**src/rtl/matmul_pkg.sv**
```systemverilog
// Shared types and default widths for the matrix-multiply address generator.
package matmul_pkg;

   typedef enum logic [1:0] {
      IDLE = 2'd0,
      RUN  = 2'd1,
      DONE = 2'd2
   } mag_state_t;

   localparam int ADDR_W_DEF = 16;
   localparam int DIM_W_DEF  = 8;

endpackage

```
**src/rtl/matmul_addr_gen_loop_counter.sv**
```systemverilog
// One loop index: counts on enable, wraps to 0 after limit-1 and flags the wrap.
module loop_counter #(
   parameter int W = 8
) (
   input  logic         clk,
   input  logic         rst,
   input  logic         clr,
   input  logic         en,
   input  logic [W-1:0] limit,
   output logic [W-1:0] idx,
   output logic         wrap
);

   assign wrap = en && (idx == limit - W'(1));

   always_ff @(posedge clk) begin
      if (rst || clr)
         idx <= '0;
      else if (wrap)
         idx <= '0;
      else if (en)
         idx <= idx + W'(1);
   end

endmodule

```
**src/rtl/matmul_addr_gen.sv**
```systemverilog
// Walks i/j/k over an n x n matmul and emits A/B/C addresses per beat using
// running pointers instead of multipliers.
//
// state | meaning
// IDLE  | waiting for start; start with n==0 goes straight to DONE
// RUN   | presenting tuples, one beat per valid && ready
// DONE  | one-cycle done pulse, then back to IDLE
module matmul_addr_gen
   import matmul_pkg::*;
#(
   parameter int ADDR_W = ADDR_W_DEF,
   parameter int DIM_W  = DIM_W_DEF
) (
   input  logic              clk,
   input  logic              rst,
   input  logic              start,
   input  logic [DIM_W-1:0]  n,
   input  logic [ADDR_W-1:0] a_base,
   input  logic [ADDR_W-1:0] b_base,
   input  logic [ADDR_W-1:0] c_base,
   input  logic              ready,
   output logic              valid,
   output logic [ADDR_W-1:0] a_addr,
   output logic [ADDR_W-1:0] b_addr,
   output logic [ADDR_W-1:0] c_addr,
   output logic              first_k,
   output logic              last_k,
   output logic              busy,
   output logic              done
);

   mag_state_t state, state_nxt;

   logic [DIM_W-1:0]  n_q;
   logic [ADDR_W-1:0] b_base_q;
   logic [ADDR_W-1:0] a_row, b_ptr, c_ptr;
   logic [DIM_W-1:0]  k_idx, j_idx, i_idx;
   logic [DIM_W-1:0]  j_next;
   logic              k_wrap, j_wrap, i_wrap;
   logic              accept, beat;
   logic [ADDR_W-1:0] n_ext;

   assign accept = (state == IDLE) && start;
   assign beat   = (state == RUN) && ready;
   assign n_ext  = ADDR_W'(n_q);
   assign j_next = j_wrap ? '0 : j_idx + DIM_W'(1);

   loop_counter #(.W(DIM_W)) u_k (
      .clk(clk), .rst(rst), .clr(accept), .en(beat),
      .limit(n_q), .idx(k_idx), .wrap(k_wrap)
   );

   loop_counter #(.W(DIM_W)) u_j (
      .clk(clk), .rst(rst), .clr(accept), .en(k_wrap),
      .limit(n_q), .idx(j_idx), .wrap(j_wrap)
   );

   loop_counter #(.W(DIM_W)) u_i (
      .clk(clk), .rst(rst), .clr(accept), .en(j_wrap),
      .limit(n_q), .idx(i_idx), .wrap(i_wrap)
   );

   always_ff @(posedge clk) begin
      if (rst)
         state <= IDLE;
      else
         state <= state_nxt;
   end

   always_comb begin
      state_nxt = state;
      case (state)
         IDLE:    if (start) state_nxt = (n != '0) ? RUN : DONE;
         RUN:     if (beat && i_wrap) state_nxt = DONE;
         DONE:    state_nxt = IDLE;
         default: state_nxt = IDLE;
      endcase
   end

   always_ff @(posedge clk) begin
      if (rst) begin
         n_q      <= '0;
         b_base_q <= '0;
         a_row    <= '0;
         b_ptr    <= '0;
         c_ptr    <= '0;
      end else if (accept) begin
         n_q      <= n;
         b_base_q <= b_base;
         a_row    <= a_base;
         b_ptr    <= b_base;
         c_ptr    <= c_base;
      end else if (beat) begin
         // k wrap restarts B at the top of the next column and steps C by one
         if (k_wrap) begin
            b_ptr <= b_base_q + ADDR_W'(j_next);
            c_ptr <= c_ptr + ADDR_W'(1);
         end else begin
            b_ptr <= b_ptr + n_ext;
         end
         if (j_wrap)
            a_row <= a_row + n_ext;
      end
   end

   assign valid   = (state == RUN);
   assign busy    = (state == RUN);
   assign done    = (state == DONE);
   assign a_addr  = a_row + ADDR_W'(k_idx);
   assign b_addr  = b_ptr;
   assign c_addr  = c_ptr;
   assign first_k = valid && (k_idx == '0);
   assign last_k  = valid && (k_idx == n_q - DIM_W'(1));

   logic unused_i;
   assign unused_i = |i_idx;

endmodule

```
**config.mk**
```make
export PLATFORM = asap7
export DESIGN_NAME = matmul_addr_gen
export DESIGN_NICKNAME = d
export VERILOG_FILES = /design/src/rtl/matmul_pkg.sv /design/src/rtl/matmul_addr_gen_loop_counter.sv /design/src/rtl/matmul_addr_gen.sv
export SDC_FILE = /design/constraint.sdc
export NUM_CORES = 1
export LEC_CHECK = 0
export ABC_CLOCK_PERIOD_IN_PS = 810
export BUFFER_PORTS_ARGS = -buffer_cell BUFx2_ASAP7_75t_R
export CAP_MARGIN = 0
export CORE_MARGIN = 3
export CORE_UTILIZATION = 30
export CORNER = TC
export CTS_CLUSTER_DIAMETER = 5
export DETAILED_ROUTE_END_ITERATION = 7
export GPL_ROUTABILITY_DRIVEN = 1
export HOLD_SLACK_MARGIN = 10.0
export SETUP_SLACK_MARGIN = 2.0
export SLEW_MARGIN = 15
export SYNTH_ARGS = -nofsm -noshare
export SYNTH_HDL_FRONTEND = slang
export SYNTH_SLANG_ARGS = --single-unit
```
**constraint.sdc**
```tcl
# times in ps, capacitances in fF
create_clock -name clk -period 810 [get_ports clk]
set_input_delay 243 -clock clk [delete_from_list [all_inputs] [get_ports clk]]
set_output_delay 243 -clock clk [all_outputs]
set_load 3 [all_outputs]
```
* Yosys cells after proc, flatten, opt, wreduce, memory -nomap -nowiden
Index checks and enable logic that the tools add are counted.
** Word-level totals
- Register bits after elaboration :: 98
- Word-level logic and storage cells :: 60
- Output and inout bits :: 53
** Cells by class
- Add/sub/neg operators :: 9
- Eq/ne operators :: 7
- Reduce and logical (&&, ||, !) cells :: 21
- Muxes and demuxes :: 14
** Operators with widths (count)
- 16-bit 2-to-1 mux :: 9
- 16-bit by 8-bit adder with 16-bit output :: 4
- 8-bit by 1-bit adder with 8-bit output (second input constant) :: 3
- 8-bit == test :: 3
- 16-bit by 1-bit adder with 16-bit output (second input constant) :: 1
- 1-bit logical AND :: 8
- 8-bit zero test :: 1
- 8-bit 2-to-1 mux :: 1
- 8-bit nonzero test :: 1
- 8-bit by 1-bit subtractor with 8-bit output (second input constant) :: 1
- 2-bit 2-to-1 mux :: 3
- 2-bit AND reduction :: 3
- 2-bit nonzero test :: 3
- 2-bit OR reduction :: 3
- 2-bit one-hot mux with 2 select lines :: 1
- 2-bit by 1-bit == test with 1-bit output (second input constant) :: 1
- 2-bit == test (second input constant) :: 1
- 2-bit zero test :: 1
- 2-bit by 1-bit != test with 1-bit output (second input constant) :: 1
- 2-bit != test (second input constant) :: 1
- 1-bit logical OR :: 1

* Depth between registers and ports, before layout
Gate-level depths: netlist (run 1).
- Word-level depth :: 9
- Depth in mapped cells :: 21
- Depth with buffers taken out :: 18

* Cells and area by module
A second synthesis (run 1) with hierarchy kept.
** Unflattened totals
- Cell total of the unflattened synthesis :: 973
- Area total of the unflattened synthesis :: 117.923 sq um
** By module, submodules not included
- matmul_addr_gen :: cells an instance 727, times used 1, sequential area each 21.578 sq um, area an instance 87.611 sq um
- loop_counter :: cells an instance 82, times used 3, sequential area each 2.333 sq um, area an instance 10.104 sq um

* Least setup slack after synthesis (run 1)
OpenSTA, ideal clock, no wires.
- Kind :: flip-flop to output port
- Start :: register u_k.idx[0]
- End :: output port a_addr[15]
- Path buffers :: 1
- Setup slack :: 72.1 ps
- Arrival :: 494.9 ps
- Stages on the path, launching flop included :: 17
- Path through :: DFFHQNx1 -> BUFx2 -> NOR2x1 -> FAx1 -> INVx1 -> FAx1 -> MAJx2 -> MAJx2 -> MAJx2 -> MAJx2 -> INVx1 -> FAx1 -> OR3x1 -> OR2x2 -> OR3x1 -> OR3x1 -> XOR2x2
** On the way
- Longest elaborated chain between the ends :: 1
** RTL lines
- from (decl) :: line matmul_addr_gen_loop_counter.sv:10 : output logic [W-1:0] idx,
- from (signal assigned) :: line matmul_addr_gen_loop_counter.sv:22 : idx <= idx + W'(1);
- 16-bit by 8-bit adder with 16-bit output :: line matmul_addr_gen.sv:109 : assign a_addr = a_row + ADDR_W'(k_idx);
- to (decl) :: line matmul_addr_gen.sv:23 : output logic [ADDR_W-1:0] a_addr,
No other way between the ends.

* Final worst setup path (run 1)
- Start :: register a_row[0]
- End :: output port a_addr[15]
** On the way
- Longest elaborated chain between the ends :: 1
** RTL lines
- from (decl) :: line matmul_addr_gen.sv:36 : logic [ADDR_W-1:0] a_row, b_ptr, c_ptr;
- from (signal assigned) :: line matmul_addr_gen.sv:90 : a_row <= a_base;
- from (signal assigned) :: line matmul_addr_gen.sv:102 : a_row <= a_row + n_ext;
- 16-bit by 8-bit adder with 16-bit output :: line matmul_addr_gen.sv:109
No other way between the ends.

==> results of run 1 <==
-- registers in the layout, indices dropped and copies added (netlist names) --
| signal | count |
|---|---|
| a_row | 16 |
| b_addr | 16 |
| b_base_q | 16 |
| c_addr | 16 |
| n_q | 8 |
| u_i.idx | 8 |
| u_j.idx | 8 |
| u_k.idx | 8 |
| state | 2 |
-- area by class of cell --
cell class,count,area [sq um]
inverter,91,4.04
timing repair buffer,139,10.8
fill,1686,232
clock inverter,6,0.802
tap,138,4.02
multi-input combinational,626,71.5
clock buffer,10,1.04
sequential,98,28.6
-- stage by stage --
stage          hold slack [ps]  instances  worst slack, ps
3_3_place_gp              58.3       1081             45.7
6_report                  57.5       1108             11.0
2_1_floorplan             56.3        868             72.1
3_5_place_dp              58.5       1081             42.6
4_1_cts                   58.2       1104             2.72
5_1_grt                   60.9       1108            -14.1
-- what timing repair did --
item                                   4_1_cts  5_1_grt
setup endpoints to repair                    4        4
endpoints found under the hold margin        0        0
setup buffers                                7        4
gates resized for setup                      5        4
pin swaps                                    8       10
-- path summary, 6_finish.rpt --
check,endpoint,slack (ps),cells after the start
min reg2reg,b_addr[2]$_SDFFE_PP0P_,57,1
max reg2reg,b_addr[10]$_SDFFE_PP0P_,116,18
min,b_addr[2]$_SDFFE_PP0P_,57,1
max,a_addr[15],11,16
-- routing by layer --
metal	global-route usage, %	vias up
M1	-	3087
M2	11.6	4376
M3	9.88	430
M4	2.48	94
M5	1.90	4
M6	0	0
M7	0	-
-- placed cells by master, fill, tap and decap left out, types with 6 or more instances in the layout --
| master | synthesis | layout |
|---|---|---|
| AND2x2 | 62 | 62 |
| AND3x1 | 38 | 38 |
| AND4x1 | 6 | 6 |
| AO21x1 | 53 | 53 |
| AOI211x1 | 12 | 12 |
| AOI21x1 | 19 | 19 |
| BUFx2 | 47 | 109 |
| BUFx3 | 2 | 26 |
| BUFx4 | 0 | 9 |
| DFFHQNx1 | 98 | 98 |
| FAx1 | 13 | 13 |
| INVx1 | 91 | 87 |
| MAJx2 | 24 | 24 |
| NAND2x1 | 36 | 36 |
| NOR2x1 | 33 | 33 |
| OA211x2 | 33 | 33 |
| OA21x2 | 36 | 36 |
| OAI21x1 | 27 | 27 |
| OR2x2 | 36 | 36 |
| OR3x1 | 45 | 45 |
| OR4x1 | 11 | 11 |
| OR5x1 | 7 | 7 |
| XNOR2x1 | 6 | 6 |
| XNOR2x2 | 71 | 71 |
| XOR2x2 | 25 | 25 |
-- cells by family after synthesis --
family | Yosys count | synth area share, %
AOI/OAI and AO/OA | 203 | 21.6
xor gates and xnor gates | 102 | 15.2
adders and majority gates | 37 | 5.36
buffers and inverters | 144 | 7.52
DFF | 98 | 26.4
and+or+nand+nor | 284 | 24.0
-- report_power, final --
group / leakage (nW) / internal, mW / total (mW) / switching [mW]
sequential: 21.9 / 0.153 / 0.165 / 0.0117
combinational: 87.0 / 0.0566 / 0.110 / 0.0533
clock: 1.94 / 0.0270 / 0.0829 / 0.0559
==> reports/qor.yml, run 1 <==
status: "finished clean"
finalWirelength_um: 2820
layout.nets: 1038
grt_start_max_net_pins: 60
relSlewSlack_pct: 23.4
die-width_um: 25.0
drtAntennaViolNets: 0
post-route-drc-count: 0
worst_pin_slew_ps: 245
yosys_warnings: 1
ctsHoldBuffers: 0
yosysUniqueCellTypes: 42
crit_start: "a_row[0]$_SDFFE_PP0P_"
fmax_mhz: 1250
synthTopCellsByCount: "98 x DFFHQNx1, 91 x INVx1, 71 x XNOR2x2, 62 x AND2x2, 53 x AO21x1"
fin_crit_sh_pct: 98.6
setup_viol: 0
cts_root_buffer: "BUFx4"
htree_levels: 3
min_from: "b_addr[2]$_SDFFE_PP0P_"
synth_ff_type: "DFFHQNx1"
hold_viol: 0
min_period_ps: 799
path_cells: "NOR2x1 > FAx1 > INVx1 > FAx1 > MAJx2 > MAJx2 > MAJx2 > MAJx2 > INVx2 > FAx1 > OR3x1 > OR2x2 > OR3x1 > OR3x1 > XOR2x2 > BUFx6f"
netlist.area_leader.share_pct: 26.4
io_buffers: 112
synth_fp_nets: 941
grt_pass1_vias: 7062
syn_area_sq_um: 108
syn_avg_cell_area_sq_um: 0.125
clock_sinks: 98
via_per_inst: 7.21
dr.first_iter.drc_count: 105
setup-tns-final_ps: 0
clk_path_buf_depth: 2
finalInstanceArea_sq_um: 121
pwr_density_cell_nw_per_um2: 2960
postSynth.asyncResetShare_pct: 0
crit_buf_inv: 3
io_pins: 113
gp_congestion: 0.563
cp.arrival_ps: 556
antenna_cells: 0
cp-end-kind: "output port"
clk_latency_ps: 72
grt_usage_pct: 5.30
die_height_um: 25.0
area_delta_synth_final_pct: 11.6
synth_seq_cells: 98
leakagePower_nw: 111
hpwlAfterDp_um: 2190
r2r_start: "n_q[1]$_SDFFE_PP0P_"
grt_pass1_wl_um: 4120
yosysTopAreaCell: "DFFHQNx1"
critPathLaunchType: "flop"
place_area_sq_um: 118
die_area_sq_um: 625
dr.pass1.iters: 4
maxSlewViolCount: 0
slowest_stage: "DFFHQNx1"
start_util_pct: 30.7
max_stage_delay_ps: 62
wl_m2_um: 1070
crit_type: "reg2out"
crit_path_max_fanout: 3
wl_m4_um: 335
crit_top_cell: "MAJx2"
vdd_ir_drop_max_mv: 1.16
num_rows: 69
yosysMostFrequentCell: "DFFHQNx1"
min_path_type: "reg2reg"
drv_cap: 0
path_clk_slew_ps: 31
wl_m3_um: 1250
path_delay_family: "adder cells"
via_count: 7991
layout-drive-gt1-share_pct: 47.2
fin_util_pct: 34.2
core_area_sq_um: 353
yosysSeqAreaShare_pct: 26.4
power.total_mw: 0.358
finClkSkew_ps: 6.61
synth_area_leaders: "DFFHQNx1 26%, XNOR2x2 11%, AND2x2 5.0%"
wire_per_inst_um: 2.55
cp_data_required_time_ps: 567
cts_tree: "built"
synthCells: 868
grt-ovfl-total: 0
cts_buffers: 9
rsz0062_at_grt: "true"
No activity file was read; power rests on OpenSTA's default activity.
==> run 2, diff against run 1 <==
--- a/config.mk
+++ b/config.mk
@@ -5,7 +5,7 @@
 export SDC_FILE = /design/constraint.sdc
 export NUM_CORES = 1
 export LEC_CHECK = 0
-export ABC_CLOCK_PERIOD_IN_PS = 810
+export ABC_CLOCK_PERIOD_IN_PS = 970
 export BUFFER_PORTS_ARGS = -buffer_cell BUFx2_ASAP7_75t_R
 export CAP_MARGIN = 0
 export CORE_MARGIN = 3
==> constraint.sdc (replaced) <==
# times in ps, capacitances in fF
create_clock -name clk -period 970 [get_ports clk]
set_input_delay 291 -clock clk [delete_from_list [all_inputs] [get_ports clk]]
set_output_delay 291 -clock clk [all_outputs]
set_load 3 [all_outputs]
==> reports/qor.yml, run 2 (synthesis results as in run 1) <==
finalWorstSetupSlack_ps: 63.4
crit_start: "u_k.idx[1]$_SDFFE_PP0P_"
cp-end-kind: "output port"
grt_usage_pct: 5.19
pre_cts_ws_ps: 144
num_rows: 69
layout_common_cells: "113 x BUFx2, 98 x DFFHQNx1, 90 x INVx1"
setup-tns-final_ps: 0
gp_congestion: 0.566
min_to: "b_addr[2]$_SDFFE_PP0P_"
rsz0062_at_grt: "false"
cts_setup_buffers: 0
worst_pin_slew_ps: 246
min_period_ps: 907
path_cells: "INVx1 > FAx1 > INVx1 > FAx1 > MAJx2 > MAJx2 > MAJx2 > MAJx2 > INVx1 > FAx1 > OR3x1 > OR2x2 > OR3x1 > OR3x1 > XOR2x2 > BUFx2"
io_pins: 113
setup_viol: 0
layout-drive-gt1-share_pct: 45.7
r2r_start: "n_q[4]$_SDFFE_PP0P_"
pwr_density_cell_nw_per_um2: 2610
crit_buf_inv: 4
grt_start_max_net_pins: 60
vdd_ir_drop_max_mv: 0.854
via_count: 7825
hold_viol: 0
wl_m3_um: 1160
ctsResizeCount: 0
maxUsedRoutingLayer: "M5"
antenna_cells: 0
crit_top_cell: "MAJx2"
htree_levels: 3
layout.nets: 1016
dr.pass1.iters: 4
clk_path_buf_depth: 2
rr_worst_depth: 18
final_common_cell: "BUFx2"
area_delta_synth_final_pct: 10.0
die_height_um: 25.0
finClkSkew_ps: 7.14
ctsHoldBuffers: 0
wl_m2_um: 1130
cts_buffers: 9
grt-ovfl-total: 0
worstHoldPathCells: 1
clk_latency_ps: 72
grt_pass1_vias: 7156
min_path_type: "reg2reg"
finalWirelength_um: 2750
critPathLaunchType: "flop"
maxSlewViolCount: 0
cp.arrival_ps: 616
path_clk_slew_ps: 34
cp_data_required_time_ps: 679
power.total_mw: 0.311
drv_cap: 0
wl_m4_um: 271
via_per_inst: 7.21
die-width_um: 25.0
slowest_stage: "DFFHQNx1"
path_delay_family: "adder cells"
rrSetupSlack_ps: 238
crit_type: "reg2out"
start_util_pct: 30.7
clock_sinks: 98
cts_tree: "built"
crit_path_max_fanout: 6
status: "finished clean"
wire_per_inst_um: 2.53
max_stage_delay_ps: 74
drtAntennaViolNets: 0
post-route-drc-count: 0
relSlewSlack_pct: 23.3
fmax_mhz: 1100
cts_root_buffer: "BUFx4"
fin_crit_sh_pct: 93.5
rr_endpoint: "b_addr[13]$_SDFFE_PP0P_"
hpwlAfterDp_um: 2150
grt_pass1_wl_um: 4070
core_area_sq_um: 353
whs_ps: 59.7
min_from: "b_addr[2]$_SDFFE_PP0P_"
die_area_sq_um: 625
io_buffers: 112
leakagePower_nw: 107
dr.first_iter.drc_count: 138
[run 2: metrics by stage]
step                instances  util, %  cell area [sq um]
floorplan                 868        -                108
global placement         1070     33.1                117
detailed placement       1070     33.1                117
CTS                      1086     33.7                119
global route             1086     33.7                119
finish                   1086     33.7                119
[run 2: how the worst max path moves through the flow]
| stage | depth (start not counted) | end |
|---|---|---|
| after global routing | 16 | a_addr[15] |
| final | 16 | a_addr[15] |
| after detailed placement | 16 | a_addr[15] |
| after global placement | 16 | a_addr[15] |
| after CTS | 16 | a_addr[15] |
| after floorplan | 16 | a_addr[15] |
[run 2: routing by layer]
layer | vias up | global-route usage [%]
M1 | 3042 | -
M2 | 4276 | 11.9
M3 | 407 | 9.21
M4 | 100 | 2.34
M5 | 0 | 2.03
M6 | 0 | 0
M7 | - | 0
[run 2: cell type report]
class	count	area, sq um
fill	1702	234
multi-input combinational	626	71.5
sequential	98	28.6
timing repair buffer	117	8.66
tap	138	4.02
inverter	91	3.99
clock buffer	12	1.63
clock inverter	4	0.685
[run 2: power by group]
group | switching, mW | internal (mW)
Clock | 0.0469 | 0.0355
Combinational | 0.0422 | 0.0463
Sequential | 0.0118 | 0.128
Total | 0.101 | 0.210
==> run 3, diff against run 2 <==
--- a/config.mk
+++ b/config.mk
@@ -11,6 +11,7 @@
 export CORE_MARGIN = 3
 export CORE_UTILIZATION = 30
 export CORNER = TC
+export CTS_BUF_LIST = BUFx4_ASAP7_75t_R BUFx8_ASAP7_75t_R
 export CTS_CLUSTER_DIAMETER = 5
 export DETAILED_ROUTE_END_ITERATION = 7
 export GPL_ROUTABILITY_DRIVEN = 1
==> reports/qor.yml, run 3 (synthesis results as in run 1) <==
die-width_um: 25.0
layout_common_cells: "112 x BUFx2, 98 x DFFHQNx1, 90 x INVx1"
hold_viol: 0
crit_path_max_fanout: 6
area_delta_synth_final_pct: 9.60
grt_usage_pct: 5.19
power.total_mw: 0.298
via_count: 7826
path_clk_slew_ps: 34
fmax_mhz: 1100
grt_pass1_vias: 7154
setup-tns-final_ps: 0
die_area_sq_um: 625
grt_pass1_wl_um: 4070
cts_root_buffer: "BUFx4"
drv_cap: 0
crit_type: "reg2out"
cts_setup_buffers: 0
rrSetupSlack_ps: 239
final_common_cell: "BUFx2"
dr.first_iter.drc_count: 147
die_height_um: 25.0
layout-drive-gt1-share_pct: 45.7
rsz0062_at_grt: "false"
core_area_sq_um: 353
clk_path_buf_depth: 2
critPathLaunchType: "flop"
finalWorstSetupSlack_ps: 63.9
fillers: 1705
hpwlAfterDp_um: 2150
num_rows: 69
grt_start_max_net_pins: 60
cp_data_required_time_ps: 679
wire_per_inst_um: 2.53
maxSlewViolCount: 0
ctsHoldBuffers: 0
finClkSkew_ps: 7.14
io_buffers: 112
cp-end-kind: "output port"
io_pins: 113
status: "finished clean"
ctsResizeCount: 0
cts_tree: "built"
post-route-drc-count: 0
clk_latency_ps: 72
pwr_density_cell_nw_per_um2: 2510
place_area_sq_um: 117
pre_cts_ws_ps: 144
antenna_cells: 0
multi_input_area_sq_um: 71.5
relSlewSlack_pct: 23.2
finalWirelength_um: 2750
cts_buffers: 9
dr.pass1.iters: 4
seq_area_sq_um: 28.6
leakagePower_nw: 106
drtAntennaViolNets: 0
finalInstanceArea_sq_um: 119
setup_viol: 0
htree_levels: 3
clock_sinks: 98
grt-ovfl-total: 0
min_path_type: "reg2reg"
worst_pin_slew_ps: 246
vdd_ir_drop_max_mv: 0.805
fin_crit_sh_pct: 93.4
cp.arrival_ps: 615
gp_congestion: 0.566
start_util_pct: 30.7
min_period_ps: 906
via_per_inst: 7.21
layout.nets: 1016
run 3: cell types whose count changed in the layout (fill, tap and decap cells not counted), sizes merged:
cell	change
BUF	-2
INV	+2
run 3: layer usage:
layer,wire [um],GRT usage (%),vias to the layer above
M3,1160,9.19,417
M2,1120,11.9,4269
M4,282,2.34,98
M5,181,2.01,0
M6,0,0,0
M7,0,0,-
M1,-,-,3042
run 3: worst max-delay path, cell delays in order (launching register included):
cell and delay (ps):
DFFHQNx1 74, INVx1 29, FAx1 25, INVx1 18, FAx1 26, MAJx2 36
MAJx2 31, MAJx2 30, MAJx2 28, INVx1 13, FAx1 30, OR3x1 43
OR2x2 31, OR3x1 40, OR3x1 34, XOR2x2 34, BUFx2 23
run 3: area by class of cell:
cell class	count	area share [%]
Clock inverter	6	0.701
Sequential cell	98	24.1
Inverter	91	3.37
Multi-Input combinational cell	626	60.3
Tap cell	138	3.39
Clock buffer	10	0.860
Timing Repair Buffer	117	7.30
run 3: power breakdown:
group | switching (mW) | internal (mW) | total (mW)
Combinational | 0.0421 | 0.0463 | 0.0885
Clock | 0.0470 | 0.0226 | 0.0696
Sequential | 0.0117 | 0.128 | 0.140
run 3: final timing paths:
path / startpoint / cells after the start / end
hold / removal: b_addr[2]$_SDFFE_PP0P_ / 1 / b_addr[2]$_SDFFE_PP0P_
setup / recovery: u_k.idx[1]$_SDFFE_PP0P_ / 16 / a_addr[15]
hold reg to reg: b_addr[2]$_SDFFE_PP0P_ / 1 / b_addr[2]$_SDFFE_PP0P_
setup reg to reg: n_q[4]$_SDFFE_PP0P_ / 18 / b_addr[13]$_SDFFE_PP0P_
run 3: through the flow:
step / util [%] / hold slack (ps) / cells
after floorplan: - / 56.3 / 868
after global placement: 33.1 / 58.4 / 1070
after detailed placement: 33.1 / 60.5 / 1070
after CTS: 33.6 / 60.7 / 1086
after global routing: 33.6 / 64.0 / 1086
final: 33.6 / 59.8 / 1086
